<file path="config.mk">
export PLATFORM = asap7
export DESIGN_NAME = alu_1bit
export DESIGN_NICKNAME = d
export VERILOG_FILES = /design/src/rtl/alu_1bit.sv
export SDC_FILE = /design/constraint.sdc
export NUM_CORES = 1
export LEC_CHECK = 0
export BUFFER_PORTS_ARGS = -buffer_cell BUFx4_ASAP7_75t_R
export CORE_AREA = 1 1 5.1 5.3
export CORNER = BC
export DETAILED_ROUTE_END_ITERATION = 16
export DIE_AREA = 0 0 6.1 6.3
export SYNTH_ARGS = -nofsm -noshare
export SYNTH_HDL_FRONTEND = slang
export SYNTH_SLANG_ARGS = --single-unit
</file>
<file path="constraint.sdc">
# times in ps, capacitances in fF
create_clock -name clk -period 110 [get_ports clk]
set_input_delay 5.5 -clock clk [delete_from_list [all_inputs] [get_ports clk]]
set_output_delay 5.5 -clock clk [all_outputs]
set_load 10 [all_outputs]
</file>
<file path="src/rtl/alu_1bit.sv">
// Registered 1-bit ALU slice: logic ops, add/sub with carry chaining, SLT hook.
// Outputs follow the inputs sampled at each rising edge, one cycle later.
module alu_1bit #(
  parameter bit IS_LSB = 1'b1
) (
  input  logic       clk,
  input  logic       rst_n,
  input  logic       A,
  input  logic       B,
  input  logic       Bnegate,
  input  logic       CIN,
  input  logic       Less,
  input  logic [2:0] operation,
  output logic       Result,
  output logic       cout,
  output logic       Set,
  output logic       Overflow
);

  typedef enum logic [2:0] {
    OP_AND  = 3'b000,
    OP_NOR  = 3'b001,
    OP_OR   = 3'b010,
    OP_XOR  = 3'b011,
    OP_ADD  = 3'b100,
    OP_SLT  = 3'b101,
    OP_PASS = 3'b110,
    OP_RSVD = 3'b111
  } op_e;

  function automatic logic full_add_sum(input logic a, input logic b, input logic c);
    return a ^ b ^ c;
  endfunction

  function automatic logic full_add_carry(input logic a, input logic b, input logic c);
    return (a & b) | (a & c) | (b & c);
  endfunction

  logic b_inv_s;
  logic ci_s;
  logic sum_s;
  logic co_s;

  logic result_d, result_q;
  logic cout_d, cout_q;
  logic set_d, set_q;
  logic overflow_d, overflow_q;

  // Operand conditioning and the full adder.
  always_comb begin
    b_inv_s = B ^ Bnegate;
    if (IS_LSB) begin
      ci_s = Bnegate;
    end else begin
      ci_s = CIN;
    end
    sum_s = full_add_sum(A, b_inv_s, ci_s);
    co_s  = full_add_carry(A, b_inv_s, ci_s);
  end

  // Operation decode; carry is only exposed for arithmetic codes.
  always_comb begin
    result_d   = 1'b0;
    cout_d     = 1'b0;
    set_d      = sum_s;
    overflow_d = ci_s ^ co_s;
    case (op_e'(operation))
      OP_AND:  result_d = A & b_inv_s;
      OP_NOR:  result_d = ~(A | b_inv_s);
      OP_OR:   result_d = A | b_inv_s;
      OP_XOR:  result_d = A ^ b_inv_s;
      OP_ADD: begin
        result_d = sum_s;
        cout_d   = co_s;
      end
      OP_SLT: begin
        result_d = Less;
        cout_d   = co_s;
      end
      OP_PASS: result_d = b_inv_s;
      OP_RSVD: result_d = 1'b0;
      default: begin
        result_d = 1'b0;
        cout_d   = 1'b0;
      end
    endcase
  end

  // Output registers.
  always_ff @(posedge clk or negedge rst_n) begin
    if (!rst_n) begin
      result_q   <= 1'b0;
      cout_q     <= 1'b0;
      set_q      <= 1'b0;
      overflow_q <= 1'b0;
    end else begin
      result_q   <= result_d;
      cout_q     <= cout_d;
      set_q      <= set_d;
      overflow_q <= overflow_d;
    end
  end

  assign Result   = result_q;
  assign cout     = cout_q;
  assign Set      = set_q;
  assign Overflow = overflow_q;

endmodule

</file>
Word level (Yosys, flattened, before mapping):

Cells that the tools add are included.

* word-level logic and storage cells: 26
* register bits: 4
* output and inout port bits: 4

* muxes and demuxes: 2
* reduce and logical (&&, ||, !) cells: 2
* bitwise logic cells: 11
* equality and inequality tests: 7

Operators by type and width (number)
* == test 3 bit, second input constant: 4
* one-hot mux 1 bit (8 select lines): 1
* == test 3 x 2 -> 1 bit, second input constant: 2
* XOR 1 bit: 4
* bitwise AND 1 bit: 3
* == test 3 x 1 -> 1 bit, second input constant: 1
* zero test 3 bit: 1
* bitwise OR 1 bit: 3
* OR reduction 2 bit: 1
* 2-to-1 mux 1 bit: 1
* NOT 1 bit: 1

Depth between registers and ports, before layout:

Gate-level depths: netlist of run 1.

* word-level depth: 5
* mapped depth: 5
* gate-level depth less buffers: 4

Worst setup path before layout of run 1:

OpenSTA, ideal clock, no wires.

* path type: input-to-reg
* start point: in Bnegate
* end point: reg result_q (netlist: Result)
* setup slack: 8.7 ps
* setup time: 6.0 ps
* data arrival time: 95.3 ps
* data required time: 104.0 ps
* stages: 5
* cells stage by stage: BUFx6f -> XOR2x1 -> AND3x1 -> OA211x2 -> OR4x1

* word-level cells in the longest chain between the ends: 4

RTL lines
* start: declaration: RTL line 10 `input logic Bnegate,`
* XOR 1 bit: RTL line 51 `b_inv_s = B ^ Bnegate;`
* XOR 1 bit / bitwise OR 1 bit (equally long branches)
* XOR 1 bit / NOT 1 bit (equally long branches): RTL line 32, 69
* one-hot mux 1 bit (8 select lines) *: RTL line 67 `case (op_e'(operation))`
* named net result_d: RTL line 44 `logic result_d, result_q;`
* end signal: assignment: RTL line 97 `result_q <= result_d;`
* end: declaration: RTL line 44

Mark *: on every way through the listed nets, which the timed path passes. The rest lies on a longest branch.

Worst setup path after layout of run 1:

* start point: reg overflow_q (netlist: Overflow)
* end point: out Overflow

RTL lines
* start: declaration: RTL line 47 `logic overflow_d, overflow_q;`
* start signal: assignment: RTL line 100 `overflow_q <= overflow_d;`
* end: declaration: RTL line 17 `output logic Overflow`

No word-level cell between the ends.

==> results of run 1 <==
[cells in the final DEF, fill, tap and decap left out]
| master | n |
|---|---|
| DFFASRHQNx1 | 4 |
| BUFx3 | 1 |
| OA211x2 | 1 |
| AND3x1 | 5 |
| BUFx4 | 12 |
| OA21x2 | 2 |
| XOR2x1 | 1 |
| OAI21x1 | 1 |
| NOR3x1 | 1 |
| AND2x2 | 3 |
| BUFx6f | 1 |
| AO21x1 | 1 |
| INVx1 | 9 |
| TIEHIx1 | 4 |
| AND4x1 | 1 |
| BUFx2 | 6 |
| NOR2x1 | 1 |
| XOR2x2 | 2 |
| AO32x1 | 1 |
| OR4x1 | 1 |
[power groups by stage]
| stage | clock [mW] | combinational, mW | sequential [mW] |
|---|---|---|---|
| floorplan | 0 | 0.0502 | 0.0485 |
| detailed placement | 0 | 0.0761 | 0.0486 |
| CTS | 0.0579 | 0.0784 | 0.0480 |
| global placement | 0 | 0.0760 | 0.0485 |
| global route | 0.0616 | 0.0808 | 0.0482 |
| finish | 0.0562 | 0.0782 | 0.0480 |
[repair_timing]
| item | 4_1_cts | 5_1_grt |
|---|---|---|
| hold endpoints to repair | 5 | 0 |
| gates resized for setup | 0 | 0 |
| hold buffers | 3 | 0 |
[logic make-up (layout without fill, tap and decap cells)]
logic type,count (synthesis),in the layout
XOR/XNOR,3,3
other,1,4
flip-flops,4,4
AND/OR/NAND/NOR,12,12
buffers and inverters,11,29
AO/OA/AOI/OAI,6,6
[flip-flops by register name, summed over array words and instances, names as in the netlist]
signal	flops
Result	1
cout	1
Overflow	1
Set	1
[area by class of cell]
class | instances | area (um2) | share of cell area (%)
clock buffers | 3 | 0.219 | 3.06
tie cells | 4 | 0.175 | 2.45
inverters | 9 | 0.394 | 5.51
multi-input cells | 21 | 2.29 | 32.0
flip-flops and latches | 4 | 1.52 | 21.2
well taps | 30 | 0.875 | 12.2
repair buffers | 17 | 1.68 | 23.5
[metrics by stage]
| stage | total power, mW | utilization, % | setup WS (ps) | instance area (um2) |
|---|---|---|---|---|
| 2_1_floorplan | 0.0987 | - | 8.71 | 4.59 |
| 3_3_place_gp | 0.125 | 40.9 | -1.63 | 6.71 |
| 3_5_place_dp | 0.125 | 40.9 | -0.849 | 6.71 |
| 4_1_cts | 0.184 | 43.6 | 8.97 | 7.14 |
| 5_1_grt | 0.191 | 43.6 | 4.84 | 7.14 |
| 6_report | 0.182 | 43.6 | 10.0 | 7.14 |
[worst max path at each step]
stage	startpoint	endpoint	slack (ps)
after floorplan	Bnegate	Result	9
after CTS	Overflow	Overflow	9
after global placement	Bnegate	Result	-2
after detailed placement	Bnegate	Result	-0.8
after global routing	Overflow	Overflow	5
final	Overflow	Overflow	10
[cells in the mapped netlist (all sizes together)]
| cell type | count | share of area [%] |
|---|---|---|
| INV | 9 | 8.8 |
| AND3 | 5 | 9.8 |
| DFFASRHQN | 4 | 34 |
| AND2 | 3 | 5.9 |
| XOR2 | 3 | 11 |
| BUF | 2 | 4.9 |
| OA21 | 2 | 4.6 |
| AND4 | 1 | 2.3 |
| AO21 | 1 | 2.0 |
| AO32 | 1 | 2.6 |
| NOR2 | 1 | 2.0 |
| NOR3 | 1 | 3.6 |
| OA211 | 1 | 2.6 |
| OAI21 | 1 | 2.6 |
| OR4 | 1 | 2.3 |
| TIEHI | 1 | 0.98 |
[routing by layer]
layer	GRT usage [%]	wire length (um)
M3	5.53	36
M5	1.96	2
M4	3.56	16
M2	4.12	21
M6	0	0
M7	0	0
==> impl_metrics.toml, run 1 <==
[power]
peakVddDrop_mv = 4.93
power_switching_mw = 0.0625
p_leak_nw = 3.78
swShare_pct = 34.2
power_frac_seq_pct = 26.3
comb_power_share_pct = 42.9
p_clk_share_pct = 30.8
p_per_area_nw_per_um2 = 25500
internal_power_mw = 0.120

[worst_setup_path]
critPathBufInv = 2
critPathLaunchType = "register"
worst_ep_arrival_time_ps = 94
crit_type = "reg -> out"
cp.required_ps = 105
max_stage_delay_ps = 37
crit_chain = "INVx1 > BUFx4"
crit_fanout = 1
crit_family = "flip-flops"
crit_cells = 2
cp_slowest_cell = "DFFASRHQNx1"
cp-end-kind = "output pin"

[run_status]
status = "finished clean"

[floorplanning]
rows = 15
core-area_um2 = 16.4
start_util_pct = 27.2
io-pin-count = 14
die_h_um = 6.30
die_x_um = 6.10
die_area_um2 = 38.4

[synthesis]
synth.distinct_cells = 18
synthCells = 37
ys_warn_count = 1
synth_compound_area_share_pct = 14.4
syn_avg_cell_area_um2 = 0.121
synthAdderAreaFrac_pct = 0
synth_xor_area_share_pct = 11.1
synth-seq-cells = 4
synth-seq-area-share_pct = 34.0
synthSimpleGateAreaFrac_pct = 25.8
synth_area_um2 = 4.46
synth_comb_area_leader = "simple AND/OR/NAND/NOR gates"

[grt]
grt_overflow = 0
grt_pass1_vias = 366
grtUsageTotal_pct = 3.02
grt_first_pass_wirelength_um = 139
grt_max_degree = 8

[flow_run]
cap_viol_max_count = 0

[finish]
fin_cells = 88
final_layout_size_suffix_gt1_share_pct = 48.3
diodes = 0
area_growth_pct = 60.1
layout.nets = 70
nFillCells = 94

[sta]
tightestPinTransition_ps = 21.6
finalMaxSlewViolations = 0
hold_viol = 0
hold_ws_ps = 2.20
rsz0062_at_grt = "no"
fmax_mhz = 10000
fin_crit_sh_pct = 90.9
min_period_ps = 100
setup_viol = 0
timing.setup.tns_ps = 0
maxSlewHeadroom_pct = 93.3

[place]
dp_hpwl_um = 64.1
post-place-cells = 82
gp_congestion = 0.463
port_buffers = 12

[clock_tree]
cts-root-buf = "BUFx2"
clockBufferDepth = 2
clkSinkCount = 4
postCtsSetupBuffers = 0
cts_tree = "done"
cts_made_buffers = 3
h-tree-depth = 1
clk_pin_slew_worst_paths_ps = 7

[min_path]
min_path_type = "in -> async"

[route]
wl_per_cell_um = 0.875
vias = 352
drc = 0
drt_iter0_markers = 8
drt-total-wl_um = 77
dr.pass1.iters = 3
vias_per_cell = 4.00
ant_nets = 0
Power figures use the tool's default switching activity.
==> inputs of run 2 (changes only) <==
--- a/config.mk
+++ b/config.mk
@@ -6,10 +6,13 @@
 export NUM_CORES = 1
 export LEC_CHECK = 0
 export BUFFER_PORTS_ARGS = -buffer_cell BUFx4_ASAP7_75t_R
+export CELL_PAD_IN_SITES_DETAIL_PLACEMENT = 1
+export CELL_PAD_IN_SITES_GLOBAL_PLACEMENT = 1
 export CORE_AREA = 1 1 5.1 5.3
 export CORNER = BC
 export DETAILED_ROUTE_END_ITERATION = 16
 export DIE_AREA = 0 0 6.1 6.3
+export PLACE_DENSITY_LB_ADDON = 0.1
 export SYNTH_ARGS = -nofsm -noshare
 export SYNTH_HDL_FRONTEND = slang
 export SYNTH_SLANG_ARGS = --single-unit
==> impl_metrics.toml, run 2 (synthesis gave the netlist of run 1 again) <==
[floorplanning]
io-pin-count = 14
core-area_um2 = 16.4
die_x_um = 6.10
die_area_um2 = 38.4
rows = 15
die_h_um = 6.30
start_util_pct = 27.2

[place]
post_dp_cell_area_um2 = 6.65
post-place-cells = 82
port_buffers = 12
dp_hpwl_um = 77
gp_congestion = 0.464
place_worst_setup_slack_ps = -0.593

[grt]
grt_overflow = 0
grt_pass1_vias = 410
grt_max_degree = 8
grt_first_pass_wirelength_um = 162
grtUsageTotal_pct = 3.60

[clock_tree]
clk_pin_slew_worst_paths_ps = 7
clkSinkCount = 4
cts_tree = "done"
postCtsResizedCells = 0
clockBufferDepth = 2
cts_made_buffers = 3
h-tree-depth = 1
cts_hold_buf = 3
cts-root-buf = "BUFx2"
postCtsSetupBuffers = 0

[route]
drc = 0
dr.pass1.iters = 1
wl_per_cell_um = 0.977
ant_nets = 0
drt_iter0_markers = 0
drt-total-wl_um = 86
vias_per_cell = 4.09
vias = 360

[finish]
fin_cells = 88
final_cell_area_um2 = 7.09
layout.nets = 70
multi_input_area_um2 = 2.29
final_layout_size_suffix_gt1_share_pct = 48.3
seqCellArea_um2 = 1.52
area_growth_pct = 58.8
final_cell_mix = "BUFx4, INVx1, BUFx2"
nFillCells = 123
final_common_cell = "BUFx4"
diodes = 0
utilization_pct = 43.2

[worst_setup_path]
worst_ep_arrival_time_ps = 96
max_stage_delay_ps = 37
critPathLaunchType = "register"
cp-end-kind = "output pin"
cp.required_ps = 105
crit_type = "reg -> out"
crit_fanout = 1
critPathBufInv = 2
cp_slowest_cell = "DFFASRHQNx1"
crit_chain = "INVx1 > BUFx4"
crit_family = "flip-flops"

[power]
peakVddDrop_mv = 4.95
power_frac_seq_pct = 26.4
comb_power_share_pct = 42.5
internal_power_mw = 0.119
p_leak_nw = 3.72
power_mw = 0.182
p_clk_share_pct = 31.1
power_switching_mw = 0.0631
swShare_pct = 34.6
p_per_area_nw_per_um2 = 25700

[sta]
timing.setup.tns_ps = 0
hold_ws_ps = 1.93
tightestPinTransition_ps = 22.3
hold_viol = 0
finalMaxSlewViolations = 0
min_period_ps = 101
maxSlewHeadroom_pct = 93.0
rsz0062_at_grt = "no"
fmax_mhz = 9870
fin_ws_ps = 8.73
fin_crit_sh_pct = 92.1
setup_viol = 0

[min_path]
min_path_type = "in -> async"

[run_status]
status = "finished clean"

[flow_run]
cap_viol_max_count = 0
run 2: final cells by class:
cell class	instances	share of cell area [%]
multi-input cells	21	32.3
flip-flops and latches	4	21.4
repair buffers	17	22.8
tie cells	4	2.47
clock buffers	3	3.09
inverters	9	5.56
well taps	30	12.3
run 2: worst min-delay path, stage by stage:
cell and delay, ps:
BUFx2 10, BUFx4 16, BUFx2 16
run 2: layer usage:
metal  global-route usage (%)  vias to the layer above  routed length (um)
M7                          0                        -                   0
M6                          0                        0                   0
M5                       4.03                        0                   8
M4                       1.49                        8                   7
M3                       7.24                       20                  44
M2                       4.94                      178                  26
M1                          -                      154                   -
run 2: worst max path at each step:
| stage | startpoint | to | cells after the start |
|---|---|---|---|
| 2_1_floorplan | Bnegate | Result | 5 |
| 3_3_place_gp | Bnegate | Result | 5 |
| 3_5_place_dp | Bnegate | Result | 5 |
| 4_1_cts | cout | cout | 2 |
| 5_1_grt | cout | cout | 2 |
| 6_report | cout | cout | 2 |
run 2: power by group through the flow:
stage	Clock (mW)	Combinational [mW]	Sequential, mW
5_1_grt	0.0628	0.0805	0.0482
2_1_floorplan	0	0.0502	0.0485
3_3_place_gp	0	0.0747	0.0486
4_1_cts	0.0585	0.0781	0.0481
3_5_place_dp	0	0.0756	0.0487
6_report	0.0568	0.0775	0.0481
==> inputs of run 3 (changes only) <==
--- a/config.mk
+++ b/config.mk
@@ -12,6 +12,7 @@
 export CORNER = BC
 export DETAILED_ROUTE_END_ITERATION = 16
 export DIE_AREA = 0 0 6.1 6.3
+export HOLD_SLACK_MARGIN = 3.0
 export PLACE_DENSITY_LB_ADDON = 0.1
 export SYNTH_ARGS = -nofsm -noshare
 export SYNTH_HDL_FRONTEND = slang
==> impl_metrics.toml, run 3 (synthesis gave the netlist of run 1 again) <==
[run_status]
status = "finished clean"

[grt]
grtUsagem4_pct = 1.38
grtUsageTotal_pct = 3.64
grt_first_pass_wirelength_um = 164
use_m3_pct = 7.40
busiest_layer = "M3"
grt_overflow = 0
grt_pass1_vias = 416
grt_max_degree = 8
m2_usage_pct = 5.05

[clock_tree]
postCtsSetupBuffers = 0
clkSinkCount = 4
clk_pin_slew_worst_paths_ps = 7
cts-root-buf = "BUFx2"
cts_tree = "done"
clockBufferDepth = 2
cts_made_buffers = 3
h-tree-depth = 1

[worst_setup_path]
worst_ep_arrival_time_ps = 96
critPathLaunchType = "register"
cp-end-kind = "output pin"
crit_type = "reg -> out"
cp.required_ps = 105
crit_path_start = "cout"
crit_fanout = 1

[sta]
maxSlewHeadroom_pct = 93.0
hold_viol = 0
fmax_mhz = 9860
fin_ws_ps = 8.61
tightestPinTransition_ps = 22.4
finalMaxSlewViolations = 0
timing.setup.tns_ps = 0
min_period_ps = 101
setup_viol = 0
fin_crit_sh_pct = 92.2
rsz0062_at_grt = "no"

[floorplanning]
die_x_um = 6.10
die_area_um2 = 38.4
core-area_um2 = 16.4
rows = 15
die_h_um = 6.30
start_util_pct = 27.2
io-pin-count = 14

[finish]
final_common_cell = "BUFx4"
diodes = 0
area_growth_pct = 60.5
layout.nets = 71
nFillCells = 125
utilization_pct = 43.6
final_cell_mix = "BUFx4, INVx1, BUFx2"
final_cell_area_um2 = 7.16
multi_input_area_um2 = 2.29
seqCellArea_um2 = 1.52
final_layout_size_suffix_gt1_share_pct = 49.2

[power]
p_leak_nw = 3.76
swShare_pct = 34.5
power_frac_seq_pct = 26.3
power_mw = 0.183
comb_power_share_pct = 42.8
power_switching_mw = 0.0632
peakVddDrop_mv = 4.95
p_per_area_nw_per_um2 = 25600
p_clk_share_pct = 31.0
internal_power_mw = 0.120

[route]
wl_per_cell_um = 0.978
dr.pass1.iters = 1
drt_iter0_markers = 0
ant_nets = 0
drc = 0
vias_per_cell = 4.10
drt-total-wl_um = 87
vias = 365

[place]
port_buffers = 12
gp_congestion = 0.464
place_worst_setup_slack_ps = -0.593
dp_hpwl_um = 77
post_dp_cell_area_um2 = 6.65

[min_path]
hp-start = "operation[1]"
min_path_type = "in -> reg"

[flow_run]
cap_viol_max_count = 0
[run 3: repair_timing]
action	in CTS	in global routing
gates resized for setup	0	0
hold buffers	4	0
hold endpoints to repair	5	0
[run 3: final timing paths]
path	cells past startpoint	end
worst max-delay path	2	cout
worst min-delay path	3	cout
min in group asynchronous	4	Result
max in group asynchronous	4	Set
[run 3: per-stage QoR]
step | hold slack (ps) | cells
after global routing | 4.09 | 89
final | 5.50 | 89
after detailed placement | 4.02 | 82
after CTS | 4.66 | 89
after global placement | 3.77 | 82
after floorplan | -11.4 | 40
[run 3: final cells by class]
class / count / share of cell area [%]
clock buffers: 3 / 3.05
inverters: 9 / 5.50
multi-input cells: 21 / 32.0
flip-flops and latches: 4 / 21.2
well taps: 30 / 12.2
tie cells: 4 / 2.44
repair buffers: 18 / 23.6
[run 3: routing by layer]
metal	part of all wire (%)	wire length (um)	vias up
M3	53	46	20
M5	9.2	8	0
M1	-	-	156
M7	0	0	-
M6	0	0	0
M2	31	27	181
M4	6.9	6	8
[run 3: power by group through the flow]
stage,clock network [mW],logic [mW],registers (mW)
4_1_cts,0.0585,0.0788,0.0481
3_5_place_dp,0,0.0756,0.0487
6_report,0.0568,0.0783,0.0481
2_1_floorplan,0,0.0502,0.0485
5_1_grt,0.0628,0.0813,0.0482
3_3_place_gp,0,0.0747,0.0486
[run 3: critical path, stage by stage (launching register included)]
cell         delay, ps
DFFASRHQNx1         37
INVx1                7
BUFx4               24
